[src/rtl/alu_pkg.sv]
// Shared opcodes, FSM state encoding and opcode classification for the
// multi-cycle ALU and its iterative multiply/divide unit.
package alu_pkg;

  localparam int OP_W = 4;

  localparam logic [OP_W-1:0] ALU_AND   = 4'b0000;
  localparam logic [OP_W-1:0] ALU_OR    = 4'b0001;
  localparam logic [OP_W-1:0] ALU_ADD   = 4'b0010;
  localparam logic [OP_W-1:0] ALU_XOR   = 4'b0011;
  localparam logic [OP_W-1:0] ALU_SLL   = 4'b0100;
  localparam logic [OP_W-1:0] ALU_SRL   = 4'b0101;
  localparam logic [OP_W-1:0] ALU_SUB   = 4'b0110;
  localparam logic [OP_W-1:0] ALU_MINU  = 4'b0111;
  localparam logic [OP_W-1:0] ALU_MUL   = 4'b1000;
  localparam logic [OP_W-1:0] ALU_MULHU = 4'b1001;
  localparam logic [OP_W-1:0] ALU_DIVU  = 4'b1010;
  localparam logic [OP_W-1:0] ALU_REMU  = 4'b1011;
  localparam logic [OP_W-1:0] ALU_NOR   = 4'b1100;

  typedef enum logic [1:0] {
    S_IDLE = 2'd0,
    S_MUL  = 2'd1,
    S_DIV  = 2'd2,
    S_DONE = 2'd3
  } state_t;

  function automatic logic is_multicycle(input logic [OP_W-1:0] op);
    return (op == ALU_MUL) || (op == ALU_MULHU) || (op == ALU_DIVU) || (op == ALU_REMU);
  endfunction

  function automatic logic is_div(input logic [OP_W-1:0] op);
    return (op == ALU_DIVU) || (op == ALU_REMU);
  endfunction

endpackage

[src/rtl/alu_muldiv_iter.sv]
// Iterative unsigned multiply (shift-add) / restoring divide, one bit per step.
// A single 2*WIDTH register holds {hi, lo} of the product or {remainder, quotient}.
module alu_muldiv_iter
  import alu_pkg::*;
#(
  parameter int WIDTH = 32
) (
  input  logic             clock,
  input  logic             reset,
  input  logic             start_i,
  input  logic             div_i,
  input  logic             step_i,
  input  logic [WIDTH-1:0] op_a_i,
  input  logic [WIDTH-1:0] op_b_i,
  output logic             last_o,
  output logic [WIDTH-1:0] lo_next_o,
  output logic [WIDTH-1:0] hi_next_o
);

  localparam int CNT_W = $clog2(WIDTH);

  logic [CNT_W-1:0]   cnt_q;
  logic               div_q;
  logic [WIDTH-1:0]   mcand_q;
  logic [2*WIDTH-1:0] acc_q;
  logic [2*WIDTH-1:0] acc_d;

  logic [WIDTH:0]     mul_sum;
  logic [WIDTH:0]     div_shift;
  logic               div_fits;
  logic [WIDTH-1:0]   div_rem;

  assign last_o = (cnt_q == CNT_W'(WIDTH - 1));

  always_comb begin
    // Multiply: add multiplicand into the upper half when the LSB is set, then shift right.
    mul_sum   = {1'b0, acc_q[2*WIDTH-1:WIDTH]} + {1'b0, mcand_q};
    // Divide: W+1-bit partial remainder gets the next dividend bit shifted in.
    div_shift = {acc_q[2*WIDTH-1:WIDTH], acc_q[WIDTH-1]};
    div_fits  = (div_shift >= {1'b0, mcand_q});
    div_rem   = div_fits ? WIDTH'(div_shift - {1'b0, mcand_q}) : div_shift[WIDTH-1:0];
    acc_d     = acc_q;
    if (div_q) begin
      acc_d = {div_rem, acc_q[WIDTH-2:0], div_fits};
    end else if (acc_q[0]) begin
      acc_d = {mul_sum, acc_q[WIDTH-1:1]};
    end else begin
      acc_d = {1'b0, acc_q[2*WIDTH-1:1]};
    end
  end

  assign lo_next_o = acc_d[WIDTH-1:0];
  assign hi_next_o = acc_d[2*WIDTH-1:WIDTH];

  always_ff @(posedge clock) begin
    if (reset) begin
      cnt_q   <= '0;
      div_q   <= 1'b0;
      mcand_q <= '0;
      acc_q   <= '0;
    end else if (start_i) begin
      cnt_q   <= '0;
      div_q   <= div_i;
      mcand_q <= div_i ? op_b_i : op_a_i;
      acc_q   <= {{WIDTH{1'b0}}, (div_i ? op_a_i : op_b_i)};
    end else if (step_i) begin
      cnt_q   <= last_o ? '0 : cnt_q + 1'b1;
      acc_q   <= acc_d;
    end
  end

endmodule

[src/rtl/alu_multicycle.sv]
// Valid/ready ALU: single-cycle logic/arith/shift ops plus iterative MUL/DIV.
// One op in flight; the result is held in DONE until the consumer takes it.
module alu_multicycle
  import alu_pkg::*;
#(
  parameter int WIDTH = 32,
  parameter int SHW   = $clog2(WIDTH)
) (
  input  logic             clock,
  input  logic             reset,
  input  logic             in_valid,
  output logic             in_ready,
  input  logic [OP_W-1:0]  operation,
  input  logic [WIDTH-1:0] data_0,
  input  logic [WIDTH-1:0] data_1,
  output logic             out_valid,
  input  logic             out_ready,
  output logic [WIDTH-1:0] result,
  output logic             zero,
  output logic             overflow,
  output logic             div_by_zero
);

  state_t           state_q;
  logic [WIDTH-1:0] result_q;
  logic             zero_q;
  logic             overflow_q;
  logic             dbz_q;
  logic             hi_sel_q;

  logic             accept;
  logic             op_multi;
  logic             op_div;
  logic             divisor_zero;
  logic             iter_start;
  logic             iter_step;
  logic             iter_last;
  logic [WIDTH-1:0] iter_lo;
  logic [WIDTH-1:0] iter_hi;

  logic [WIDTH-1:0] sum;
  logic [WIDTH-1:0] diff;
  logic [WIDTH-1:0] alu_res;
  logic             alu_ovf;

  assign in_ready     = (state_q == S_IDLE);
  assign out_valid    = (state_q == S_DONE);
  assign result       = result_q;
  assign zero         = zero_q;
  assign overflow     = overflow_q;
  assign div_by_zero  = dbz_q;

  assign accept       = in_valid && in_ready;
  assign op_multi     = is_multicycle(operation);
  assign op_div       = is_div(operation);
  assign divisor_zero = (data_1 == '0);
  assign iter_start   = accept && op_multi && !(op_div && divisor_zero);
  assign iter_step    = (state_q == S_MUL) || (state_q == S_DIV);

  always_comb begin
    sum     = data_0 + data_1;
    diff    = data_0 - data_1;
    alu_res = '0;
    alu_ovf = 1'b0;
    case (operation)
      ALU_AND:  alu_res = data_0 & data_1;
      ALU_OR:   alu_res = data_0 | data_1;
      ALU_XOR:  alu_res = data_0 ^ data_1;
      ALU_NOR:  alu_res = ~(data_0 | data_1);
      ALU_ADD: begin
        alu_res = sum;
        alu_ovf = (data_0[WIDTH-1] == data_1[WIDTH-1]) && (sum[WIDTH-1] != data_0[WIDTH-1]);
      end
      ALU_SUB: begin
        alu_res = diff;
        alu_ovf = (data_0[WIDTH-1] != data_1[WIDTH-1]) && (diff[WIDTH-1] != data_0[WIDTH-1]);
      end
      ALU_MINU: alu_res = (data_0 < data_1) ? data_0 : data_1;
      ALU_SLL:  alu_res = data_0 << data_1[SHW-1:0];
      ALU_SRL:  alu_res = data_0 >> data_1[SHW-1:0];
      default:  alu_res = '0;
    endcase
  end

  alu_muldiv_iter #(
    .WIDTH(WIDTH)
  ) u_iter (
    .clock     (clock),
    .reset     (reset),
    .start_i   (iter_start),
    .div_i     (op_div),
    .step_i    (iter_step),
    .op_a_i    (data_0),
    .op_b_i    (data_1),
    .last_o    (iter_last),
    .lo_next_o (iter_lo),
    .hi_next_o (iter_hi)
  );

  always_ff @(posedge clock) begin
    if (reset) begin
      state_q    <= S_IDLE;
      result_q   <= '0;
      zero_q     <= 1'b0;
      overflow_q <= 1'b0;
      dbz_q      <= 1'b0;
      hi_sel_q   <= 1'b0;
    end else begin
      case (state_q)
        S_IDLE: begin
          if (accept) begin
            zero_q     <= (data_0 == data_1);
            overflow_q <= 1'b0;
            dbz_q      <= 1'b0;
            hi_sel_q   <= (operation == ALU_MULHU) || (operation == ALU_REMU);
            if (op_div && divisor_zero) begin
              // Divide by zero short-circuits: quotient all ones, remainder is the dividend.
              result_q <= (operation == ALU_DIVU) ? '1 : data_0;
              dbz_q    <= 1'b1;
              state_q  <= S_DONE;
            end else if (op_multi) begin
              state_q <= op_div ? S_DIV : S_MUL;
            end else begin
              result_q   <= alu_res;
              overflow_q <= alu_ovf;
              state_q    <= S_DONE;
            end
          end
        end
        S_MUL, S_DIV: begin
          if (iter_last) begin
            result_q <= hi_sel_q ? iter_hi : iter_lo;
            state_q  <= S_DONE;
          end
        end
        S_DONE: begin
          if (out_ready) begin
            state_q <= S_IDLE;
          end
        end
        default: state_q <= S_IDLE;
      endcase
    end
  end

endmodule

[config.mk]
export PLATFORM = ihp-sg13g2
export DESIGN_NAME = alu_multicycle
export DESIGN_NICKNAME = d
export VERILOG_FILES = /design/src/rtl/alu_pkg.sv /design/src/rtl/alu_muldiv_iter.sv /design/src/rtl/alu_multicycle.sv
export SDC_FILE = /design/constraint.sdc
export NUM_CORES = 1
export LEC_CHECK = 0
export BUFFER_PORTS_ARGS = -buffer_cell sg13g2_buf_2
export CORE_ASPECT_RATIO = 0.6
export CORE_UTILIZATION = 65
export CTS_BUF_LIST = sg13g2_buf_16
export DETAILED_ROUTE_END_ITERATION = 8
export GPL_TIMING_DRIVEN = 0
export PLACE_DENSITY = 0.94
export SYNTH_ARGS = -nofsm -noshare
export SYNTH_HDL_FRONTEND = slang
export SYNTH_SLANG_ARGS = --single-unit
[constraint.sdc]
create_clock -name clock -period 3.4 [get_ports clock]
set_clock_uncertainty 0.1 [all_clocks]
set_input_delay 0.17 -clock clock [delete_from_list [all_inputs] [get_ports clock]]
set_output_delay 0.17 -clock clock [all_outputs]
set_load 0.05 [all_outputs]
Yosys cells after proc, flatten, opt, wreduce, memory -nomap -nowiden
Cells that the tools add are included.

cells by class
  shifts and indexed selects = 2
  reduce and logical (&&, ||, !) cells = 23
  add/subtract/negate cells = 5
  order comparisons = 2
  bitwise gates (word level) = 4
  equal/unequal tests = 25
  mux-type cells = 28

operators with widths
  kind                                                   count
  two-way mux 32 bit                                     12
  one-hot mux 32 bit (9 select lines)                    1
  two-way mux 64 bit                                     2
  one-hot mux 32 bit (2 select lines)                    1
  subtractor 32 bit                                      2
  adder 32 x 32 -> 33 bit                                1
  greater-or-equal comparator 33 x 32 -> 1 bit           1
  adder 32 bit                                           1
  AND 32 bit                                             1
  == test 32 bit                                         1
  zero test 32 bit                                       1
  less-than comparator 32 bit                            1
  inverter 32 bit                                        1
  OR 32 bit                                              1
  << shifter 32 x 5 -> 32 bit                            1
  right shift 32 x 5 -> 32 bit                           1
  bitwise XOR 32 bit                                     1
  == test 4 bit, second input constant                   5
  == test 4 x 3 -> 1 bit, second input constant          4
  two-way mux 2 bit                                      6
  == test 4 x 2 -> 1 bit, second input constant          2
  logical AND 1 bit                                      6
  logical OR 1 bit                                       6
  inequality test 2 x 1 -> 1 bit, second input constant  3
  20 further kinds                                       27

storage, ports and cells
  bits of input ports = 72
  bits in registers = 140
  output and inout port bits = 37

Logic depth before layout (Yosys ltp)
Gate-level depths: netlist of the first run.

  word-level depth = 8
  mapped depth = 22

Modules after synthesis
From an unflattened synthesis of the first run, not the netlist that was laid out.

unflattened totals
  cells, all modules = 3474
  area total of the unflattened synthesis = 40527.8 um^2

by module, submodules not included
  module           times used  area each (um^2)  cells an instance  seq. area each (um^2)
  alu_multicycle   1           21608.1           1942               1861.6
  alu_muldiv_iter  1           18919.7           1532               4996.9

Worst setup path before layout of the first run
No wires, ideal clock.

  kind = reg2reg
  start point = register u_iter.mcand_q[0]
  end point = register result_q[22] (netlist: result[22])
  stages on the path, launching flop included = 23
  path buffers = 8
  arrival time = 2372 ps
  setup slack = 790 ps
  path through = dfrbpq_1 > buf_16 > nor2b_2 > a221oi_1 > buf_4 > o21ai_1 > buf_2 > nand4_1 > and4_2 > buf_8 > a21o_1 > buf_8 > a221oi_1 > a21o_1 > buf_8 > a21o_2 > buf_8 > buf_16 > nor3_1 > mux2_1 > and2_1 > o21ai_1 > a221oi_1

on the way
  longest elaborated chain between the ends = 6

RTL lines
  element                                                   line                                          source
  from (decl)                                               alu_muldiv_iter.sv:24                         logic [WIDTH-1:0] mcand_q;
  from (signal assigned)                                    alu_muldiv_iter.sv:64                         mcand_q <= div_i ? op_b_i : op_a_i;
  adder 32 x 32 -> 33 bit (tied with other cells)           alu_muldiv_iter.sv:37                         mul_sum = {1'b0, acc_q[2*WIDTH-1:WIDTH]} + {1'b0, mcand_q};
  two-way mux 64 bit or two-way mux 32 bit (tied branches)  alu_muldiv_iter.sv:45, alu_muldiv_iter.sv:41
  two-way mux 64 bit (*)                                    alu_muldiv_iter.sv:43                         if (div_q) begin
  two-way mux 32 bit (*)                                    alu_multicycle.sv:132                         result_q <= hi_sel_q ? iter_hi : iter_lo;
  two-way mux 32 bit (*)                                    alu_multicycle.sv:131                         if (iter_last) begin
  one-hot mux 32 bit (2 select lines) (*)                   alu_multicycle.sv:109                         case (state_q)
  to (signal assigned)                                      alu_multicycle.sv:118                         result_q <= (operation == ALU_DIVU) ? '1 : data_0;
  to (signal assigned)                                      alu_multicycle.sv:124                         result_q <= alu_res;
  to (signal assigned)                                      alu_multicycle.sv:132
  to (decl)                                                 alu_multicycle.sv:25                          logic [WIDTH-1:0] result_q;

Every way passes the cells marked *; elsewhere a longest branch is shown, timed or not. The select of a mux whose other input is x is not followed.
A chain may end at the register's enable or synchronous reset.

Final worst setup path of the first run
  start point = input port data_1[0]
  end point = register result_q[19] (netlist: result[19])

on the way
  longest elaborated chain between the ends = 7

RTL lines
  element                              line                   source
  from (decl)                          alu_multicycle.sv:15   input logic [WIDTH-1:0] data_1,
  less-than comparator 32 bit          alu_multicycle.sv:78   ALU_MINU: alu_res = (data_0 < data_1) ? data_0 : data_1;
  two-way mux 32 bit                   alu_multicycle.sv:78
  one-hot mux 32 bit (9 select lines)  alu_multicycle.sv:65   case (operation)
  two-way mux 32 bit                   alu_multicycle.sv:121  end else if (op_multi) begin
  two-way mux 32 bit                   alu_multicycle.sv:116  if (op_div && divisor_zero) begin
  two-way mux 32 bit                   alu_multicycle.sv:111  if (accept) begin
  one-hot mux 32 bit (2 select lines)  alu_multicycle.sv:109

Several ways; a longest one is shown, not always the timed one. The select of a mux whose other input is x is not followed.

==> impl_summary.md, run 1 <==
Yosys
The commonest cells after synthesis are sg13g2_nor2_1 (418), sg13g2_nand2_1 (368), sg13g2_o21ai_1 (350), sg13g2_buf_1 (324), sg13g2_a21oi_1 (265). The number of cells produced by synthesis is 3318. The number of different library cells in the post-synthesis netlist is 40. The most area-hungry cell type in the Yosys netlist is sg13g2_dfrbpq_1. The sequential area share after synthesis is 18.21%. The share of the synthesized area in the top cell type is between 10% and 20%. Each instance of the synthesized netlist takes up on average 11.35 µm². For this run, the number of Yosys warnings is 1. The number of storage elements in the synthesis netlist is 140.

The cell area after synthesis is 37670 µm². In the synthesized netlist the dominant register cell turns out to be sg13g2_dfrbpq_1. After synthesis, the cell types taking the most area are sg13g2_dfrbpq_1 (18%), sg13g2_mux2_1 (8.9%), sg13g2_o21ai_1 (8.4%). The most instantiated library cell after synthesis is sg13g2_nor2_1.

Global routing
The via count of the first global-routing pass was roughly 28000. The global-route usage over all layers is 25.36%. The first-pass GRT wire length is 216.9 mm.

The pin count of the biggest net entering global routing is 17. The number of antenna violations at the first check in global routing is 0. The total overflow left after global routing is 0.

STA
The aggregate negative setup slack is -2.964 ns. Based on the critical path, the design can be clocked at up to 0.2689 GHz. After layout, the worst setup slack is -0.3183 ns. The share of the cycle needed by the critical path after routing is 109.4%.

The setup-violating endpoint count in the final report is 18. Measured against its own limit, the worst slew margin works out to 67.01%. The max-slew violation count is 0. For the pin with the worst max-slew slack, the measured transition is 0.8271 ns. The number of max-fanout violations in the final report was 1. The final count of hold timing violations came to 0. For the finished layout, the period the worst path requires is 3.718 ns.

Critical path
The critical path required time is 3.47 ns. Measured in cells, the most critical reg-to-reg path has a length of 23. The worst setup path is launched from a primary input.

The launching point of the worst reg2reg path is u_iter.mcand_q[0]. For this design, the slowest cell found on the critical path is sg13g2_a221oi_1. The kind of capture point of the worst setup path is a flop.

The most common cell type on the critical path is sg13g2_buf_1. The signal on the critical path passes through buf_4 -> buf_1 -> buf_1 -> buf_1 -> buf_1 -> buf_1 -> nor4_2 -> buf_2 -> buf_1 -> buf_2 -> buf_1 -> buf_1 -> buf_2 -> o21ai_1 -> nand4_1 -> a221oi_1 -> a221oi_1 -> a21o_1. The critical path is of the primary input to flop type. For the worst setup path, the data arrival time is 3.79 ns.

Along the worst path, the maximum fanout reaches 8. Across all register-to-register paths, the minimum setup slack is 0.03 ns. In this run the critical register-to-register path is captured at result[23]. The stage delay of the slowest cell on the critical path is 0.43 ns.

Floorplanning
The die is roughly 220 µm tall. The placement row count is 48. The horizontal die dimension is between 300 and 400 µm. The core area is between 50000 and 60000 µm². The die covers 76580 µm².

The starting utilization of the core area is between 60% and 70%. Tap insertion was completed with 0 tapcells. around 110 I/O pins were placed.

Min path
The class of the tightest hold or removal check is primary input to flop. The hold path startpoint is in_valid. The endpoint of the worst hold-timing path is div_by_zero. The worst hold path depth is 3.

Place
The worst slack at placement is -1.142 ns. The number of placed cells counting well taps is roughly 3800. Routability-driven placement finished with a final weighted congestion of 0.8084. In this run the tool buffered the top-level ports with 50 buffer cells.

The detailed placement HPWL is 122.6 mm.

Job
The total of max-cap violations is 0.

Route
For this run, the detailed router's first-pass iteration total came to 7. The routed design uses 21.95 mm of Metal4 wire. The count of nets left with antenna violations once routing finished came out at 0. The per-cell routed wire length is 40.22 µm.

Wires add up to 154.5 mm. The number of DRC markers in iteration 0 is 4188. After detailed routing, the number of remaining DRC violations is 0. Across all layers, the routed design uses a little over 30000 vias. The total routed wire length on the Metal2 layer is 45.39 mm. Using the TritonRoute via totals, the vias-per-cell ratio works out to 7.924. The routed design uses around 66 mm of Metal3 wire.

Power
For this design the ratio of total power to cell area is 196.5 nW/µm². The worst ir drop on vdd is between 5000 and 6000 µV. For this design the static power due to leakage is about 1100 nW.

Clocking
The clock reaches the later pin of the worst-skew pair after 0.30 ns. TritonCTS built the clock tree. Hold repair after CTS inserted 0 buffers. The clock net in this run drives a total of 140 sinks. Clock-pin slew was measured on the worst setup and hold paths at 0.02 ns. The longest clock path from root to sink contains 3 buffers. Clock tree synthesis selected as its root buffer the cell sg13g2_buf_16. The total clock buffers created by CTS is 49.

The clock tree synthesis step divided the H-tree into 5 levels.

Final layout
The number of inserted diodes is 0. The count of cells in the finished layout, fillers not included, comes to 3842. Compared with the post-synthesis result, the final layout area differs by 15.56%. The final layout contains 3904 nets. The layout cell share with drive strength beyond 1 is 6.117%. Cells fill 77.37% of the core in the end.

Outcome
The checks that failed: max-fanout violations, negative setup slack. The run finished, with violations left.
registers in the layout, summed over array words and instances (netlist names):
signal and count:
div_by_zero 1, hi_sel_q 1, overflow 1, result 32, state_q 2, u_iter.acc_q 64
u_iter.cnt_q 5, u_iter.div_q 1, u_iter.mcand_q 32, zero 1
critical path, delay by kind of cell:
family                 cells  cell delay [ns]
buffers and inverters     12             2.53
and+or+nand+nor            2             0.34
AOI/OAI and AO/OA          4             0.74
placed cells by master, fill, tap and decap left out, drive strengths merged, types with 17 or more instances in the layout:
cell type / n
buf: 798
o21ai: 350
or3: 17
and3: 21
tiehi: 140
nand3: 95
inv: 112
or2: 53
nor2b: 64
nor3: 108
a21oi: 266
nand2b: 77
nand4: 45
nor4: 43
nor2: 418
a21o: 56
nand2: 369
a22oi: 94
dfrbpq: 140
and2: 92
mux2: 184
a221oi: 121
xnor2: 99
xor2: 60
where the power goes:
part	total, mW	switching (mW)	internal (mW)
logic	3.16	2.09	1.07
registers	2.47	0.0642	2.40
clock network	2.92	0.826	2.10
total	8.55	2.98	5.57
per-layer routing:
layer	share of wire [%]	track usage (%)	vias up
Metal2	29	45.02	12850
Metal3	43	42.30	3917
Metal4	14	4.017	1265
Metal1	-	-	12420
Metal5	14	9.453	-
stage by stage:
stage                     instance area (µm²)  hold WS (ns)  power [mW]
after floorplan                         38680        0.1875       4.330
after global placement                  39130        0.1923       5.060
after detailed placement                41050        0.1969       5.288
after CTS                               43440       0.06980       8.260
after global routing                    43530        0.1149       8.621
final                                   43530        0.1499       8.553
final cells by class:
class                   count  area, µm²
multi-input cells        2652      26740
fillers                  2441      12730
flip-flops and latches    140       6858
plain buffers             425       3578
repair buffers            324       2497
clock buffers              49       2223
tie cells                 140       1016
inverters                 100      546.1
clock inverters            12      65.32
repair_timing:
item                                    CTS  global route
resized for setup                        18            11
setup buffers                             4             5
pin swaps                                 6             9
cloned                                    0             0
endpoints found under the setup margin   45            30
logic make-up (layout without fill, tap and decap cells):
logic type      Yosys count  in the layout  synth area share, %
flops                   140            140                18.21
simple gates           1420           1420                31.53
mux                     186            186                9.066
xor+xnor                159            159                6.128
other cells               1            140              0.01927
compound gates          887            887                24.12
buf+inv                 525            910                10.94
how the worst max path moves through the flow:
stage	startpoint	slack (ns)	end	cells past startpoint
global route	u_iter.mcand_q[0]	-0.004	result[24]	23
floorplan	u_iter.mcand_q[0]	0.79	result[22]	22
global placement	data_0[11]	-0.005	result[29]	18
CTS	data_0[16]	-0.02	result[0]	21
detailed placement	data_0[11]	-1.14	result[0]	22
finish	data_1[0]	-0.32	result[19]	18
(Power assumes the default switching activity.)
==> run 2: changes to the inputs <==
--- a/config.mk
+++ b/config.mk
@@ -5,13 +5,14 @@
 export SDC_FILE = /design/constraint.sdc
 export NUM_CORES = 1
 export LEC_CHECK = 0
-export BUFFER_PORTS_ARGS = -buffer_cell sg13g2_buf_2
 export CORE_ASPECT_RATIO = 0.6
 export CORE_UTILIZATION = 65
 export CTS_BUF_LIST = sg13g2_buf_16
 export DETAILED_ROUTE_END_ITERATION = 8
+export DONT_BUFFER_PORTS = 1
 export GPL_TIMING_DRIVEN = 0
-export PLACE_DENSITY = 0.94
+export MAX_ROUTING_LAYER = Metal4
+export PLACE_DENSITY = 0.91
 export SYNTH_ARGS = -nofsm -noshare
 export SYNTH_HDL_FRONTEND = slang
 export SYNTH_SLANG_ARGS = --single-unit
==> run 2 against run 1 <==
Net effect: the flow finishes with violations (design-rule violations, max-fanout violations, negative setup slack); design area shrank 0.30%; routed wire length is 11% higher; power up 1.6%; sequential share of layout area grew 0.052 points; sequential cell count unchanged; register-to-register slack about the same; combinational power about the same; hold slack worse by 0.053 ns; count of clock-buffer cells in the layout unchanged; critical path type unchanged; largest cell class unchanged.
==> impl_summary.md, run 2 (synthesis results as in run 1) <==
Route
The total routed wire length on the Metal2 layer is 49.81 mm (+9.7%). The total routed wirelength came to 171.6 mm (+11%). The first-pass detailed-route iteration total is 9 (+2). The number of DRC markers in iteration 0 is 7616 (+82%). The residual DRC count came to 789 (+789).

The detailed-routed wire length on Metal4 was 33.21 mm (+51%). The per-cell routed wire length is 45.01 µm (+12%). The vias per cell was 8.283 (+4.5%).

The Metal3 layer wire length in the routed design is 88.57 mm (+34%). The final antenna-violating net count is 0 (unchanged). The detailed-route via count is 31570 (+3.7%).

Final layout
The final layout net count is 3874 (-0.77%). Leaving out fill and tap cells, the most frequent cell in the layout is sg13g2_buf_1. The number of inserted diodes is 0 (unchanged). The final design utilization is 77.13% (-0.24 points). The register with the most flip-flops in the final layout is u_iter.acc_q.

The area of the multi-input gates is 26790 µm² (+0.17%). The fill cell instance count of the final layout is 2564 (+5.0%). The flip-flop count of the largest register, all copies and words added is 64 (unchanged). The layout cell share with drive strength beyond 1 is 5.456% (-0.66 points). Leaving out fill and tap cells, the most frequent cells in the layout are sg13g2_buf_1 (589), sg13g2_nor2_1 (416), sg13g2_nand2_1 (366). The sequential cell area in the final layout is 6860 µm² (about the same).

Relative to the synthesized area, the layout overhead comes to 15.21%. The final standard cell count with taps included and fillers excluded is 3812 (-0.78%).

Clocking
The clock slew seen by the registers of the worst setup and hold paths is 0.02 ns (about the same). The insertion delay to the later sink of the worst-skew pair is 0.32 ns (+0.02 ns). The total clock buffers created by CTS is 49 (unchanged). The count of hold buffers inserted by post-cts repair is 0 (unchanged). The TritonCTS clock tree is built. The count of clock tree sinks is 140 (unchanged). The H-tree depth was 5 (unchanged). The maximum count of clock buffers along a single path is 3 (unchanged). The tree is rooted in a sg13g2_buf_16.

Critical path
Traced cell by cell, the critical path runs through buf_4 -> buf_2 -> buf_1 -> buf_1 -> buf_1 -> buf_1 -> nor4_2 -> buf_2 -> buf_2 -> buf_2 -> buf_2 -> buf_2 -> buf_2 -> o21ai_1 -> nand4_1 -> a221oi_1 -> a221oi_1 -> a21o_1. The cell family contributing the most delay on the critical path is buffers and inverters. The count of cells along the worst register-to-register path is 23 (unchanged). The slowest cell on the critical path is sg13g2_a221oi_1. The maximum fanout along the worst path is 8 (unchanged).

The critical path startpoint category is a primary input. The number of logic stages on the critical path including buffering is 18 (unchanged). The stage delay of the slowest cell on the critical path is 0.43 ns (about the same).

The critical setup path kind is primary input to flop. The critical path required time is 3.49 ns (+0.02 ns). The sum of buffers and inverters on the critical path came to 12 (unchanged).

The arrival time reported for the critical path endpoint is 3.74 ns (-0.05 ns). STA classifies the critical path endpoint as a flop. The most common cell type on the critical path is sg13g2_buf_2.

Place
The count of port buffers added during placement is 0 (-100%). The number of placed cells counting well taps came to 3722 (-1.3%). The worst slack at placement is -1.205 ns (-0.06292 ns). The detailed placement HPWL is 129.1 mm (+5.3%). The placer's final routability congestion estimate was 0.9764 (+21%).

Floorplanning
The starting utilization of the core area was 66.95% (unchanged). The placement row count is 48 (unchanged). The area of the die is 76580 µm² (unchanged). The core area came to 56260 µm² (unchanged). The boundary pin count is 109 (unchanged). The horizontal die dimension is 345.8 µm (unchanged). The die outline height is 221.5 µm (unchanged). The well-tap cell count is 0 (unchanged).

Power
The leakage power total came to 1077 nW (-1.5%). The worst ir drop on vdd came to 5137 µV (+0.14%). The total power density per cell area is 200.2 nW/µm² (+1.9%).

STA
The maximum clock frequency is 0.2745 GHz (+2.1%). The final period demand of the worst path is 3.643 ns (-0.07515 ns). The worst max-slew margin expressed relative to the limit is 50.04% (-17 points). The aggregate negative setup slack was -2.241 ns (+0.7229 ns). The final count of hold timing violations is 0 (unchanged). The max-slew violation count is 0 (unchanged). The post-route worst hold slack is 0.09660 ns (-0.05329 ns). The setup-violating endpoint count in the final report was 26 (+8). The number of max-fanout violations in the final report is 1 (unchanged). The share of the cycle needed by the critical path after routing is 107.2% (-2.2 points). The transition time at the pin with the least slew margin is 1.253 ns (+0.4255 ns). The minimum setup slack in the final design is -0.2432 ns (+0.07515 ns).

Min path
The worst hold path depth is 5 (+2). The tightest min-delay check is of the primary input to flop type.

Global routing
The global-route congestion overflow total was 0 (unchanged). The pin count of the biggest net entering global routing is 17 (unchanged). The global-route usage over all layers came to 38.38% (+13 points).

The first-pass GRT wire length was 233.4 mm (+7.6%). The number of antenna violations at the first check in global routing is 0 (unchanged). The via count of the first global-routing pass came to 26860 (-3.1%).

Job
The total of max-cap violations was 0 (unchanged).

Outcome
The flow ran to the end, but the final reports show violations. The final reports fail on design-rule violations, max-fanout violations, negative setup slack.
run 2: power by group:
| group | internal (mW) | switching (mW) |
|---|---|---|
| registers | 2.40 | 0.169 |
| logic | 1.06 | 2.12 |
| clock network | 2.10 | 0.836 |
run 2: final timing paths:
path                                        from          endpoint  slack, ns
worst max-delay path                   data_1[0]        result[19]      -0.24
worst min-delay path                  data_1[10]        result[10]        0.1
worst max register to register  u_iter.acc_q[33]        result[23]       0.02
worst min register to register  u_iter.acc_q[30]  u_iter.acc_q[30]       0.23
run 2: what timing repair did:
action	4_1_cts	5_1_grt
pin swaps	7	24
setup buffers	6	24
endpoints found under the setup margin	46	122
gates resized for setup	25	42
run 2: area by class of cell:
cell class | instances | area share, %
multi-input combinational | 2652 | 61.73
sequential | 140 | 15.81
buffer | 424 | 8.262
timing repair buffer | 295 | 5.314
clock buffer | 49 | 5.122
tie | 140 | 2.341
inverter | 100 | 1.267
clock inverter | 12 | 0.1505
run 2: worst register-to-register path: stages (launching register included):
cell,delay (ns)
sg13g2_dfrbpq_1,0.17
sg13g2_buf_2,0.12
sg13g2_inv_1,0.09
sg13g2_a221oi_1,0.17
sg13g2_buf_4,0.14
sg13g2_o21ai_1,0.09
sg13g2_buf_2,0.12
sg13g2_nand4_1,0.05
sg13g2_and4_2,0.18
sg13g2_buf_8,0.09
sg13g2_a21o_1,0.12
sg13g2_buf_8,0.08
sg13g2_buf_4,0.12
sg13g2_a21oi_1,0.14
sg13g2_a21o_1,0.16
sg13g2_buf_4,0.13
sg13g2_a21oi_1,0.16
sg13g2_buf_4,0.17
sg13g2_buf_4,0.16
sg13g2_nand3_1,0.11
sg13g2_xor2_1,0.12
sg13g2_a21oi_1,0.15
sg13g2_nand2_2,0.11
sg13g2_a221oi_1,0.18
run 2: metal layers:
metal	track usage [%]	part of all wire, %
Metal5	-	0
Metal4	4.628	19
Metal2	52.82	29
Metal3	53.19	52
run 2: stage by stage:
stage	power (mW)	area (µm²)
finish	8.686	43400
detailed placement	5.294	40600
global placement	5.034	38680
CTS	8.241	43020
floorplan	4.330	38680
global route	8.708	43400
